===== src/rtl/pwm_speed_sequencer.sv =====
// Button/run-request front end for the PWM stage: synchronises and debounces the
// buttons, keeps a saturating target speed, and ramps the applied speed toward it.
module pwm_speed_sequencer #(
    parameter int DB_CYCLES   = 1000,
    parameter int RAMP_CYCLES = 1000
) (
    input  logic       clk,
    input  logic       rst,
    input  logic       btn_up,
    input  logic       btn_dn,
    input  logic       run_req,
    output logic [2:0] speed,
    output logic       enable,
    output logic [2:0] target,
    output logic       busy
);

    localparam int DB_W = $clog2(DB_CYCLES) + 1;
    localparam int RP_W = $clog2(RAMP_CYCLES) + 1;

    typedef enum logic [1:0] {S_IDLE, S_TRACK, S_HOLD, S_STOP} state_t;

    // Bit 0 is the up button, bit 1 the down button.
    logic [1:0]      w_btn_raw;
    logic [1:0]      r_btn_m;
    logic [1:0]      r_btn_s;
    logic            r_run_m;
    logic            r_run_s;
    logic [1:0]      r_btn_lvl;
    logic [1:0]      r_btn_press;
    logic [DB_W-1:0] r_btn_cnt [2];
    logic [2:0]      r_target;
    state_t          r_state;
    logic [RP_W-1:0] r_timer;
    logic [2:0]      r_speed;
    logic            r_enable;
    logic            r_busy;
    logic            w_step;

    assign w_btn_raw = {btn_dn, btn_up};
    assign w_step    = (r_timer == RP_W'(RAMP_CYCLES - 1));

    assign speed  = r_speed;
    assign enable = r_enable;
    assign target = r_target;
    assign busy   = r_busy;

    always_ff @(posedge clk) begin
        if (rst) begin
            r_btn_m <= '0;
            r_btn_s <= '0;
            r_run_m <= 1'b0;
            r_run_s <= 1'b0;
        end else begin
            r_btn_m <= w_btn_raw;
            r_btn_s <= r_btn_m;
            r_run_m <= run_req;
            r_run_s <= r_run_m;
        end
    end

    // A press is flagged in the same cycle the stable level rises; release is silent.
    always_ff @(posedge clk) begin
        if (rst) begin
            r_btn_lvl   <= '0;
            r_btn_press <= '0;
            for (int i = 0; i < 2; i++) r_btn_cnt[i] <= '0;
        end else begin
            for (int i = 0; i < 2; i++) begin
                r_btn_press[i] <= 1'b0;
                if (r_btn_s[i] == r_btn_lvl[i]) begin
                    r_btn_cnt[i] <= '0;
                end else if (r_btn_cnt[i] == DB_W'(DB_CYCLES - 1)) begin
                    r_btn_lvl[i]   <= r_btn_s[i];
                    r_btn_press[i] <= r_btn_s[i];
                    r_btn_cnt[i]   <= '0;
                end else begin
                    r_btn_cnt[i] <= r_btn_cnt[i] + 1'b1;
                end
            end
        end
    end

    always_ff @(posedge clk) begin
        if (rst) begin
            r_target <= 3'd0;
        end else if (r_btn_press == 2'b01 && r_target != 3'd7) begin
            r_target <= r_target + 3'd1;
        end else if (r_btn_press == 2'b10 && r_target != 3'd0) begin
            r_target <= r_target - 3'd1;
        end
    end

    // Timer runs only in TRACK/STOP and is zeroed on every state change.
    always_ff @(posedge clk) begin
        if (rst) begin
            r_state  <= S_IDLE;
            r_timer  <= '0;
            r_speed  <= 3'd0;
            r_enable <= 1'b0;
            r_busy   <= 1'b0;
        end else begin
            case (r_state)
                S_IDLE: begin
                    r_speed <= 3'd0;
                    r_timer <= '0;
                    if (r_run_s) begin
                        r_state  <= S_TRACK;
                        r_enable <= 1'b1;
                        r_busy   <= 1'b1;
                    end
                end
                S_TRACK: begin
                    if (!r_run_s) begin
                        r_state <= S_STOP;
                        r_timer <= '0;
                    end else if (r_speed == r_target) begin
                        r_state <= S_HOLD;
                        r_busy  <= 1'b0;
                        r_timer <= '0;
                    end else if (w_step) begin
                        r_timer <= '0;
                        r_speed <= (r_speed < r_target) ? r_speed + 3'd1 : r_speed - 3'd1;
                    end else begin
                        r_timer <= r_timer + 1'b1;
                    end
                end
                S_HOLD: begin
                    r_timer <= '0;
                    if (!r_run_s) begin
                        r_state <= S_STOP;
                        r_busy  <= 1'b1;
                    end else if (r_target != r_speed) begin
                        r_state <= S_TRACK;
                        r_busy  <= 1'b1;
                    end
                end
                S_STOP: begin
                    if (r_run_s) begin
                        r_state <= S_TRACK;
                        r_timer <= '0;
                    end else if (r_speed == 3'd0) begin
                        r_state  <= S_IDLE;
                        r_enable <= 1'b0;
                        r_busy   <= 1'b0;
                        r_timer  <= '0;
                    end else if (w_step) begin
                        r_speed <= r_speed - 3'd1;
                        r_timer <= '0;
                    end else begin
                        r_timer <= r_timer + 1'b1;
                    end
                end
                default: begin
                    r_state <= S_IDLE;
                end
            endcase
        end
    end

endmodule


===== config.mk =====
export PLATFORM = ihp-sg13g2
export DESIGN_NAME = pwm_speed_sequencer
export DESIGN_NICKNAME = d
export VERILOG_FILES = /design/src/rtl/pwm_speed_sequencer.sv
export SDC_FILE = /design/constraint.sdc
export NUM_CORES = 1
export LEC_CHECK = 0
export BUFFER_PORTS_ARGS = -buffer_cell sg13g2_buf_4
export CORE_MARGIN = 25
export CORE_UTILIZATION = 35
export DETAILED_ROUTE_END_ITERATION = 10
export PLACE_DENSITY = 0.51
export SYNTH_ARGS = -nofsm -noshare
export SYNTH_HDL_FRONTEND = slang
export SYNTH_SLANG_ARGS = --single-unit

===== constraint.sdc =====
create_clock -name clk -period 1.4 [get_ports clk]
set_input_delay 0.07 -clock clk [delete_from_list [all_inputs] [get_ports clk]]
set_output_delay 0.07 -clock clk [all_outputs]
set_load 0.01 [all_outputs]

==> metrics.yaml, run 1 <==
floorplanning:
  dieArea_um2: 28250
  die-height_um: 168.1
  rows: 30
  ios: 13
  start_util_pct: 36.60
  die_x_um: 168.1
  core_um2: 13340
  tapCellCount: 0
job:
  cap_violations: 0
cells_and_area:
  diodes: 0
  syn2layout_area_growth_pct: 13.79
  nets: 367
  final_layout_size_suffix_gt1_share_pct: 7.163
  fin_util_pct: 41.65
  fin_cells: 363
  final_cell_area_um2: 5554
synth:
  synth_seq_cells: 53
  yosys-top-cells-count: "53 x dfrbpq_1, 41 x nor2_1, 25 x nand2_1, 20 x xnor2_1, 18 x o21ai_1"
  ys_seq_area_share_pct: 53.20
  synth_ff_type: "dfrbpq_1"
  synth_warnings: 1
  synth.avg_cell_area_um2: 17.62
  yosysTopAreaCell: "dfrbpq_1"
  synthTopCellsByArea: "dfrbpq_1 53%, nor2_1 6.1%, xnor2_1 5.9%, xor2_1 4.8%, nand2_1 3.7%"
  synth_top_area_share_pct: 53.20
  synth.most_common_cell: "dfrbpq_1"
  syn_area_um2: 4881
  syn_inst: 277
  yosysUniqueCellTypes: 31
setup_path:
  crit_required_ns: 1.49
  crit_arrival_ns: 1.39
  cp_slowest_cell: "dfrbpq_1"
  crit_start: "speed[1]$_SDFFE_PP0P_"
  crit_chain: "nand2b_2, and4_1, o21ai_1, nand4_1, or4_1, a221oi_1"
  crit_path_start_kind: "flip-flop"
  slowest_delay_ns: 0.24
  cp_max_fo: 8
  r2r-start: "speed[1]$_SDFFE_PP0P_"
  crit_type: "reg -> reg"
  critPathCaptureType: "flip-flop"
routing:
  drcViolationCount: 0
  dr_wl_metal4_um: 38
  ant_nets: 0
  metal3WireLength_um: 2746
  via_per_inst: 5.124
  drt_wl_total_um: 6333
  first_pass_iters: 4
  drt_iter0_drc: 75
  wl_per_cell_um: 17.45
  wl_metal2_um: 3548
  vias: 1860
min_path:
  holdCritPathClass: "in -> reg"
  hold_start: "rst"
power_and_ir_drop:
  p_per_area_nw_per_um2: 493.4
  irDropWorstVdd_mv: 3.932
  leakage_nw: 503.0
grt:
  grtUsageTotal_pct: 3.246
  grt_pass1_vias: 1936
  grt_max_degree: 9
  antenna_found_initial: 0
  grt_pass1_wl_um: 10600
  grt-ovfl-total: 0
place:
  hpwl_um: 4778
  gp_congestion: 0.4741
  dp_cells: 348
  post_dp_cell_area_um2: 5356
  port-buffer-count: 12
sta:
  fin_crit_sh_pct: 93.39
  fin_setup_tns_ns: 0
  max_slew_margin_pct: 90.68
  drv_fanout: 0
  final-hold-violation-count: 0
  rsz0062_at_grt: "false"
  fin_hold_ws_ns: 0.05649
  worstMarginPinSlew_ns: 0.2338
  min_period_ns: 1.307
  clock_skew_ns: 0.005324
  finalSetupViolCount: 0
  final_max_slew_viol_count: 0
  max_freq_mhz: 764.9
clock_network:
  cts-root-buf: "buf_4"
  path_clk_slew_ns: 0.05
  clkLatencyLatePin_ns: 0.23
  htree_num_levels: 3
  cts_setup_buffers: 0
  tritoncts: "built"
  clock-sinks: 53
  cts_made_buffers: 9
  clockBufferDepth: 2
outcome:
  status: "complete, no violations"
flip-flops by register name (all words and copies together) (netlist names):
name and cells:
busy 1, enable 1, r_btn_s 2, r_btn_press 2
target 3, r_state 2, r_btn_cnt 22, r_timer 11
speed 3, r_run_s 1, r_btn_m 2, r_btn_lvl 2
r_run_m 1
timing repair:
action / CTS / global route
gates resized for setup: 0 / 1
hold endpoints to repair: 3 / 0
endpoints found under the setup margin: 0 / 2
hold buffers: 3 / 0
routing by layer:
metal | vias to the layer above | GRT usage [%] | part of all wire [%]
Metal1 | 1082 | - | -
Metal2 | 766 | 8.010 | 56
Metal3 | 12 | 5.270 | 43
Metal4 | 0 | 0 | 0.60
Metal5 | - | 0 | 0
power breakdown:
| group | switching, mW | internal (mW) | total, mW |
|---|---|---|---|
| Combinational | 0.0544 | 0.0369 | 0.0914 |
| Clock | 0.328 | 0.244 | 0.572 |
| Sequential | 0.0120 | 2.06 | 2.08 |
| Total | 0.394 | 2.35 | 2.74 |
per-stage QoR:
step                      setup slack, ns  power, mW
after floorplan                   0.04708      2.179
after global placement             0.1632      2.193
after detailed placement           0.1143      2.193
after CTS                         0.08353      2.776
after global routing             0.005008      2.842
final                             0.09258      2.740
logic make-up (layout without fill, tap and decap cells):
| family | count (synthesis) | after routing | share of synthesized area [%] |
|---|---|---|---|
| and+or+nand+nor | 131 | 131 | 23.57 |
| other | 1 | 53 | 0.1487 |
| xor gates and xnor gates | 36 | 36 | 10.71 |
| DFF | 53 | 53 | 53.20 |
| AOI/OAI and AO/OA | 35 | 35 | 7.097 |
| buffers and inverters | 21 | 55 | 5.279 |
area by class of cell:
cell class,count,area [um2]
fillers,832,7782
flip-flops and latches,53,2598
multi-input cells,202,2019
tie cells,53,384.7
repair buffers,31,339.3
clock buffers,9,130.6
inverters,12,65.32
clock inverters,3,16.33
worst paths after layout:
check	to	slack, ns	depth (start not counted)
min reg2reg	r_btn_s[0]$_SDFF_PP0_	0.26	1
max reg2reg	speed[1]$_SDFFE_PP0P_	0.09	6
max	speed[1]$_SDFFE_PP0P_	0.09	6
min	r_btn_cnt[0][2]$_SDFF_PN0_	0.06	3
worst max-delay path: cells and delay by family, from the launching register on:
kind / cells / cell delay (ns)
and+or+nand+nor: 4 / 0.66
AOI/OAI and AO/OA: 2 / 0.27
DFF: 1 / 0.24
layout by cell type, fill, tap and decap left out:
cell,synthesis,routed
tiehi,1,53
dfrbpq_1,53,52
nor2_1,41,41
nand2_1,25,25
buf_4,1,21
xnor2_1,20,20
o21ai_1,18,18
xor2_1,16,16
buf_1,2,16
inv_1,12,15
and2_1,12,12
nor2b_1,10,10
nand3_1,10,10
a21oi_1,9,9
nand2b_1,7,7
nand4_1,6,6
and3_1,4,4
a22oi_1,4,4
a221oi_1,4,4
nor4_1,3,3
nor3_1,3,3
dlygate4sd3_1,0,3
and4_1,2,2
or2_1,2,2
or3_2,1,1
nand2b_2,1,1
and4_2,1,1
nor4_2,1,1
or3_1,1,1
or4_1,1,1
dfrbpq_2,0,1
(Power assumes the default switching activity.)
==> run 2, diff against run 1 <==
--- a/config.mk
+++ b/config.mk
@@ -10,6 +10,7 @@
 export CORE_UTILIZATION = 35
 export DETAILED_ROUTE_END_ITERATION = 10
 export PLACE_DENSITY = 0.51
+export SETUP_SLACK_MARGIN = 0.3
 export SYNTH_ARGS = -nofsm -noshare
 export SYNTH_HDL_FRONTEND = slang
 export SYNTH_SLANG_ARGS = --single-unit
==> metrics.yaml, run 2 (synthesis results as in run 1) <==
cells_and_area:
  n_fill_cell: 828
  fin_util_pct: 43.85
  top_regs: "r_btn_cnt (22), r_timer (11)"
  mostFrequentLayoutCells: "53 x tiehi, 43 x dfrbpq_1, 33 x nor2_1, 33 x buf_1, 22 x nand2_1"
  regArea_um2: 2615
  final_common_cell: "tiehi"
  final_layout_size_suffix_gt1_share_pct: 15.28
  final_cell_area_um2: 5848
  largest_reg_flops: 22
  syn2layout_area_growth_pct: 19.81
  regMostFlops: "r_btn_cnt"
  multi_input_area_um2: 2097
  diodes: 0
  nets: 386
grt:
  grt_pass1_wl_um: 11580
  grtUsageTotal_pct: 3.472
  grt_pass1_vias: 2078
  grt-ovfl-total: 0
  grt_max_degree: 9
  antenna_found_initial: 0
sta:
  max_freq_mhz: 871.0
  clock_skew_ns: 0.004013
  drv_fanout: 0
  worstMarginPinSlew_ns: 0.1975
  max_slew_margin_pct: 92.12
  finalSetupViolCount: 0
  final-hold-violation-count: 0
  fin_crit_sh_pct: 82.01
  min_period_ns: 1.148
  fin_setup_tns_ns: 0
  rsz0062_at_grt: "true"
  final_max_slew_viol_count: 0
  finalWorstSetupSlack_ns: 0.2519
  fin_hold_ws_ns: 0.1118
floorplanning:
  die-height_um: 168.1
  start_util_pct: 36.60
  ios: 13
  dieArea_um2: 28250
  tapCellCount: 0
  die_x_um: 168.1
  rows: 30
  core_um2: 13340
clock_network:
  clock-sinks: 53
  tritoncts: "built"
  cts_made_buffers: 9
  path_clk_slew_ns: 0.05
  cts-root-buf: "buf_4"
  clkLatencyLatePin_ns: 0.23
  htree_num_levels: 3
  clockBufferDepth: 2
routing:
  drt_wl_total_um: 6722
  metal3WireLength_um: 2891
  drt_iter0_drc: 56
  drcViolationCount: 0
  dr_wl_metal4_um: 33
  wl_metal2_um: 3797
  via_per_inst: 5.096
  routed.top_layer: "Metal4"
  first_pass_iters: 4
  vias: 1967
  ant_nets: 0
  wl_per_cell_um: 17.41
outcome:
  status: "complete, no violations"
setup_path:
  crit_path_start_kind: "flip-flop"
  cp_slowest_cell: "dfrbpq_2"
  crit_required_ns: 1.51
  r2r-start: "speed[1]$_SDFFE_PP0P_"
  crit_type: "reg -> reg"
  cp_max_fo: 5
  r2r_cells: 7
  r2r_slack_ns: 0.25
  crit_arrival_ns: 1.26
  crit_chain: "nand2b_2, and4_1, o21ai_1, nand4_1, buf_2, or3_1, a21oi_1"
  r2r_end: "speed[2]$_SDFFE_PP0P_"
  critPathCaptureType: "flip-flop"
  cp_top_family: "simple AND/OR/NAND/NOR gates"
  slowest_delay_ns: 0.21
  cp_num_buf_inv: 1
power_and_ir_drop:
  p_int_mw: 2.383
  pwr-share-seq_pct: 74.6
  p_per_area_nw_per_um2: 476.5
  leakage_nw: 487.3
  pwr-share-comb_pct: 3.5
  irDropWorstVdd_mv: 4.761
  p_sw_uw: 403.0
  netSwitchingFraction_pct: 14.46
  pwr-share-clk_pct: 21.9
job:
  cap_violations: 0
min_path:
  hold_depth: 3
  whs_endpoint: "r_btn_lvl[1]$_SDFFE_PP0P_"
  hold_start: "rst"
  holdCritPathClass: "in -> reg"
place:
  gp_congestion: 0.4766
  port-buffer-count: 12
  place_ws_ns: 0.1734
  hpwl_um: 4742
  post_dp_cell_area_um2: 5360
-- run 2: cell count changes in the layout (fill, tap and decap cells not counted), moves of 3 or more --
cell	change
dfrbpq_1	-9
nand2_2	+3
buf_1	+17
nand2_1	-3
nor2_1	-8
dfrbpq_2	+9
nor2_2	+8
buf_2	+4
-- run 2: cell type report --
class / instances / area share, %
sequential: 53 / 44.71
multi-input combinational: 202 / 35.87
timing repair buffer: 50 / 8.719
tie: 53 / 6.578
clock buffer: 13 / 2.730
inverter: 12 / 1.117
clock inverter: 3 / 0.2792
-- run 2: power groups by stage --
stage	Sequential, mW	Combinational [mW]	Clock [mW]
final	2.08	0.0969	0.610
after detailed placement	2.11	0.0850	0
after global routing	2.08	0.111	0.712
after CTS	2.08	0.0951	0.651
after floorplan	2.10	0.0762	0
after global placement	2.11	0.0853	0
-- run 2: worst max path at each step --
stage,start,to,slack (ns),depth (start not counted)
6_report,speed[1]$_SDFFE_PP0P_,speed[2]$_SDFFE_PP0P_,0.25,7
5_1_grt,speed[1]$_SDFFE_PP0P_,speed[1]$_SDFFE_PP0P_,0.16,6
4_1_cts,speed[1]$_SDFFE_PP0P_,speed[2]$_SDFFE_PP0P_,0.24,7
3_5_place_dp,speed[2]$_SDFFE_PP0P_,speed[2]$_SDFFE_PP0P_,0.17,7
3_3_place_gp,speed[2]$_SDFFE_PP0P_,speed[2]$_SDFFE_PP0P_,0.21,7
2_1_floorplan,speed[1]$_SDFFE_PP0P_,speed[1]$_SDFFE_PP0P_,0.1,7
-- run 2: stage by stage --
step | power [mW] | std cells
6_report | 2.786 | 386
5_1_grt | 2.900 | 386
4_1_cts | 2.822 | 377
3_5_place_dp | 2.193 | 348
3_3_place_gp | 2.193 | 348
2_1_floorplan | 2.179 | 329
-- run 2: layer usage --
layer   vias up  track usage, %
Metal2      830           8.295
Metal5        -               0
Metal4        0               0
Metal3       11           5.847
Metal1     1126               -
-- run 2: tightest hold or removal path: stages --
cell and delay [ns]:
buf_4 0.07, inv_1 0.08, and2_1 0.09
-- run 2: repair_timing --
action	in CTS	in global routing
hold endpoints to repair	4	0
gates resized for setup	15	18
setup buffers	9	9
hold buffers	4	0
pin swaps	10	17
setup endpoints to repair	25	30
==> run 3, diff against run 2 <==
--- a/config.mk
+++ b/config.mk
@@ -9,7 +9,7 @@
 export CORE_MARGIN = 25
 export CORE_UTILIZATION = 35
 export DETAILED_ROUTE_END_ITERATION = 10
-export PLACE_DENSITY = 0.51
+export PLACE_DENSITY = 0.5
 export SETUP_SLACK_MARGIN = 0.3
 export SYNTH_ARGS = -nofsm -noshare
 export SYNTH_HDL_FRONTEND = slang
==> constraint.sdc (replaced) <==
create_clock -name clk -period 1.2 [get_ports clk]
set_input_delay 0.06 -clock clk [delete_from_list [all_inputs] [get_ports clk]]
set_output_delay 0.06 -clock clk [all_outputs]
set_load 0.01 [all_outputs]
==> metrics.yaml, run 3 (synthesis results as in run 1) <==
cells_and_area:
  final_common_cell: "tiehi"
  diodes: 0
  largest_reg_flops: 22
  nets: 411
  top_regs: "r_btn_cnt (22), r_timer (11)"
  fin_util_pct: 46.69
  mostFrequentLayoutCells: "53 x tiehi, 46 x buf_1, 33 x dfrbpq_1"
  syn2layout_area_growth_pct: 27.58
  final_layout_size_suffix_gt1_share_pct: 25.79
  regMostFlops: "r_btn_cnt"
  fin_cells: 411
sta:
  max_freq_mhz: 868.5
  final-hold-violation-count: 0
  worstMarginPinSlew_ns: 0.1965
  drv_fanout: 0
  final_max_slew_viol_count: 0
  clock_skew_ns: 0.005767
  fin_hold_ws_ns: 0.05366
  fin_crit_sh_pct: 95.95
  max_slew_margin_pct: 92.16
  finalWorstSetupSlack_ns: 0.04859
  finalSetupViolCount: 0
  min_period_ns: 1.151
  rsz0062_at_grt: "true"
floorplanning:
  core_um2: 13340
  tapCellCount: 0
  die_x_um: 168.1
  start_util_pct: 36.60
  die-height_um: 168.1
  dieArea_um2: 28250
  rows: 30
  ios: 13
power_and_ir_drop:
  p_per_area_nw_per_um2: 522.6
  report.power.total_mw: 3.254
  leakage_nw: 468.8
  irDropWorstVdd_mv: 8.838
routing:
  metal3WireLength_um: 3032
  via_per_inst: 4.864
  wl_metal2_um: 3819
  drcViolationCount: 0
  drt_wl_total_um: 6917
  wl_per_cell_um: 16.83
  first_pass_iters: 5
  ant_nets: 0
  drt_iter0_drc: 105
  vias: 1999
  dr_wl_metal4_um: 65
place:
  place_ws_ns: 0.03391
  dp_cells: 355
  hpwl_um: 4816
  port-buffer-count: 12
  gp_congestion: 0.4658
setup_path:
  cp_max_fo: 5
  crit_type: "reg -> reg"
  crit_arrival_ns: 1.25
  path_common_cell: "a221oi_1"
  crit_required_ns: 1.30
  slowest_delay_ns: 0.22
  critPathCaptureType: "flip-flop"
  crit_path_start_kind: "flip-flop"
  crit_chain: "nand2b_2, a221oi_1, o21ai_1, xnor2_1, or4_1, a221oi_1"
  cp_slowest_cell: "or4_1"
  r2r_slack_ns: 0.05
grt:
  grt_pass1_wl_um: 11940
  grt_pass1_vias: 2109
  grtUsageTotal_pct: 3.607
  grt_max_degree: 9
  antenna_found_initial: 0
  grt-ovfl-total: 0
min_path:
  holdCritPathClass: "in -> reg"
clock_network:
  clkLatencyLatePin_ns: 0.23
  htree_num_levels: 3
  tritoncts: "built"
  cts_made_buffers: 9
  path_clk_slew_ns: 0.05
  clockBufferDepth: 2
  cts-root-buf: "buf_4"
  clock-sinks: 53
job:
  cap_violations: 0
outcome:
  status: "complete, no violations"
==> run 3: cell types whose count changed in the layout (fill, tap and decap cells not counted), moves of 7 or more <==
cell,before,now
nor2_1,33,19
nor2_2,8,22
buf_1,33,46
dfrbpq_1,43,33
dfrbpq_2,10,20
buf_2,4,11
==> run 3: stage by stage <==
stage / TNS [ns] / instance area [um2]
detailed placement: 0 / 5443
CTS: 0 / 5951
finish: 0 / 6227
global route: -0.1235 / 6227
floorplan: -0.1002 / 5296
global placement: 0 / 5443
==> run 3: metal layers <==
| layer | up-vias | track usage (%) | part of all wire [%] |
|---|---|---|---|
| Metal5 | - | 0 | 0 |
| Metal2 | 810 | 8.960 | 55 |
| Metal1 | 1174 | - | - |
| Metal4 | 0 | 0 | 0.94 |
| Metal3 | 15 | 5.810 | 44 |
==> run 3: power by group <==
group	total, mW	internal, mW	switching [mW]
combinational	0.121	0.0513	0.0692
clock	0.709	0.322	0.387
sequential	2.42	2.41	0.0126
==> run 3: worst paths after layout <==
path	from	end	cells after the start
setup reg to reg	speed[1]$_SDFFE_PP0P_	speed[1]$_SDFFE_PP0P_	6
hold / removal	rst	r_btn_cnt[0][2]$_SDFF_PN0_	3
hold reg to reg	r_btn_m[0]$_SDFF_PP0_	r_btn_s[0]$_SDFF_PP0_	1
setup / recovery	speed[1]$_SDFFE_PP0P_	speed[1]$_SDFFE_PP0P_	6
==> run 3: final cells by class <==
type,instances,area (um2)
clock inverter,3,16.33
tie,53,384.7
clock buffer,13,159.7
sequential,53,2633
inverter,12,67.13
timing repair buffer,75,783.8
fill,807,7109
multi-input combinational,202,2183
==> run 3: worst max-delay path: cells and delay by family, from the launching register on <==
family,cells,cell delay (ns)
xor gates and xnor gates,1,0.12
AOI/OAI and AO/OA,3,0.34
DFF,1,0.20
and+or+nand+nor,2,0.35
==> run 3: repair_timing <==
action                                 in CTS  in global routing
endpoints found under the hold margin       3                  0
setup buffers                              27                 10
hold buffers                                3                  0
pin swaps                                  14                 19
setup endpoints to repair                  42                 45
resized for setup                          30                 43
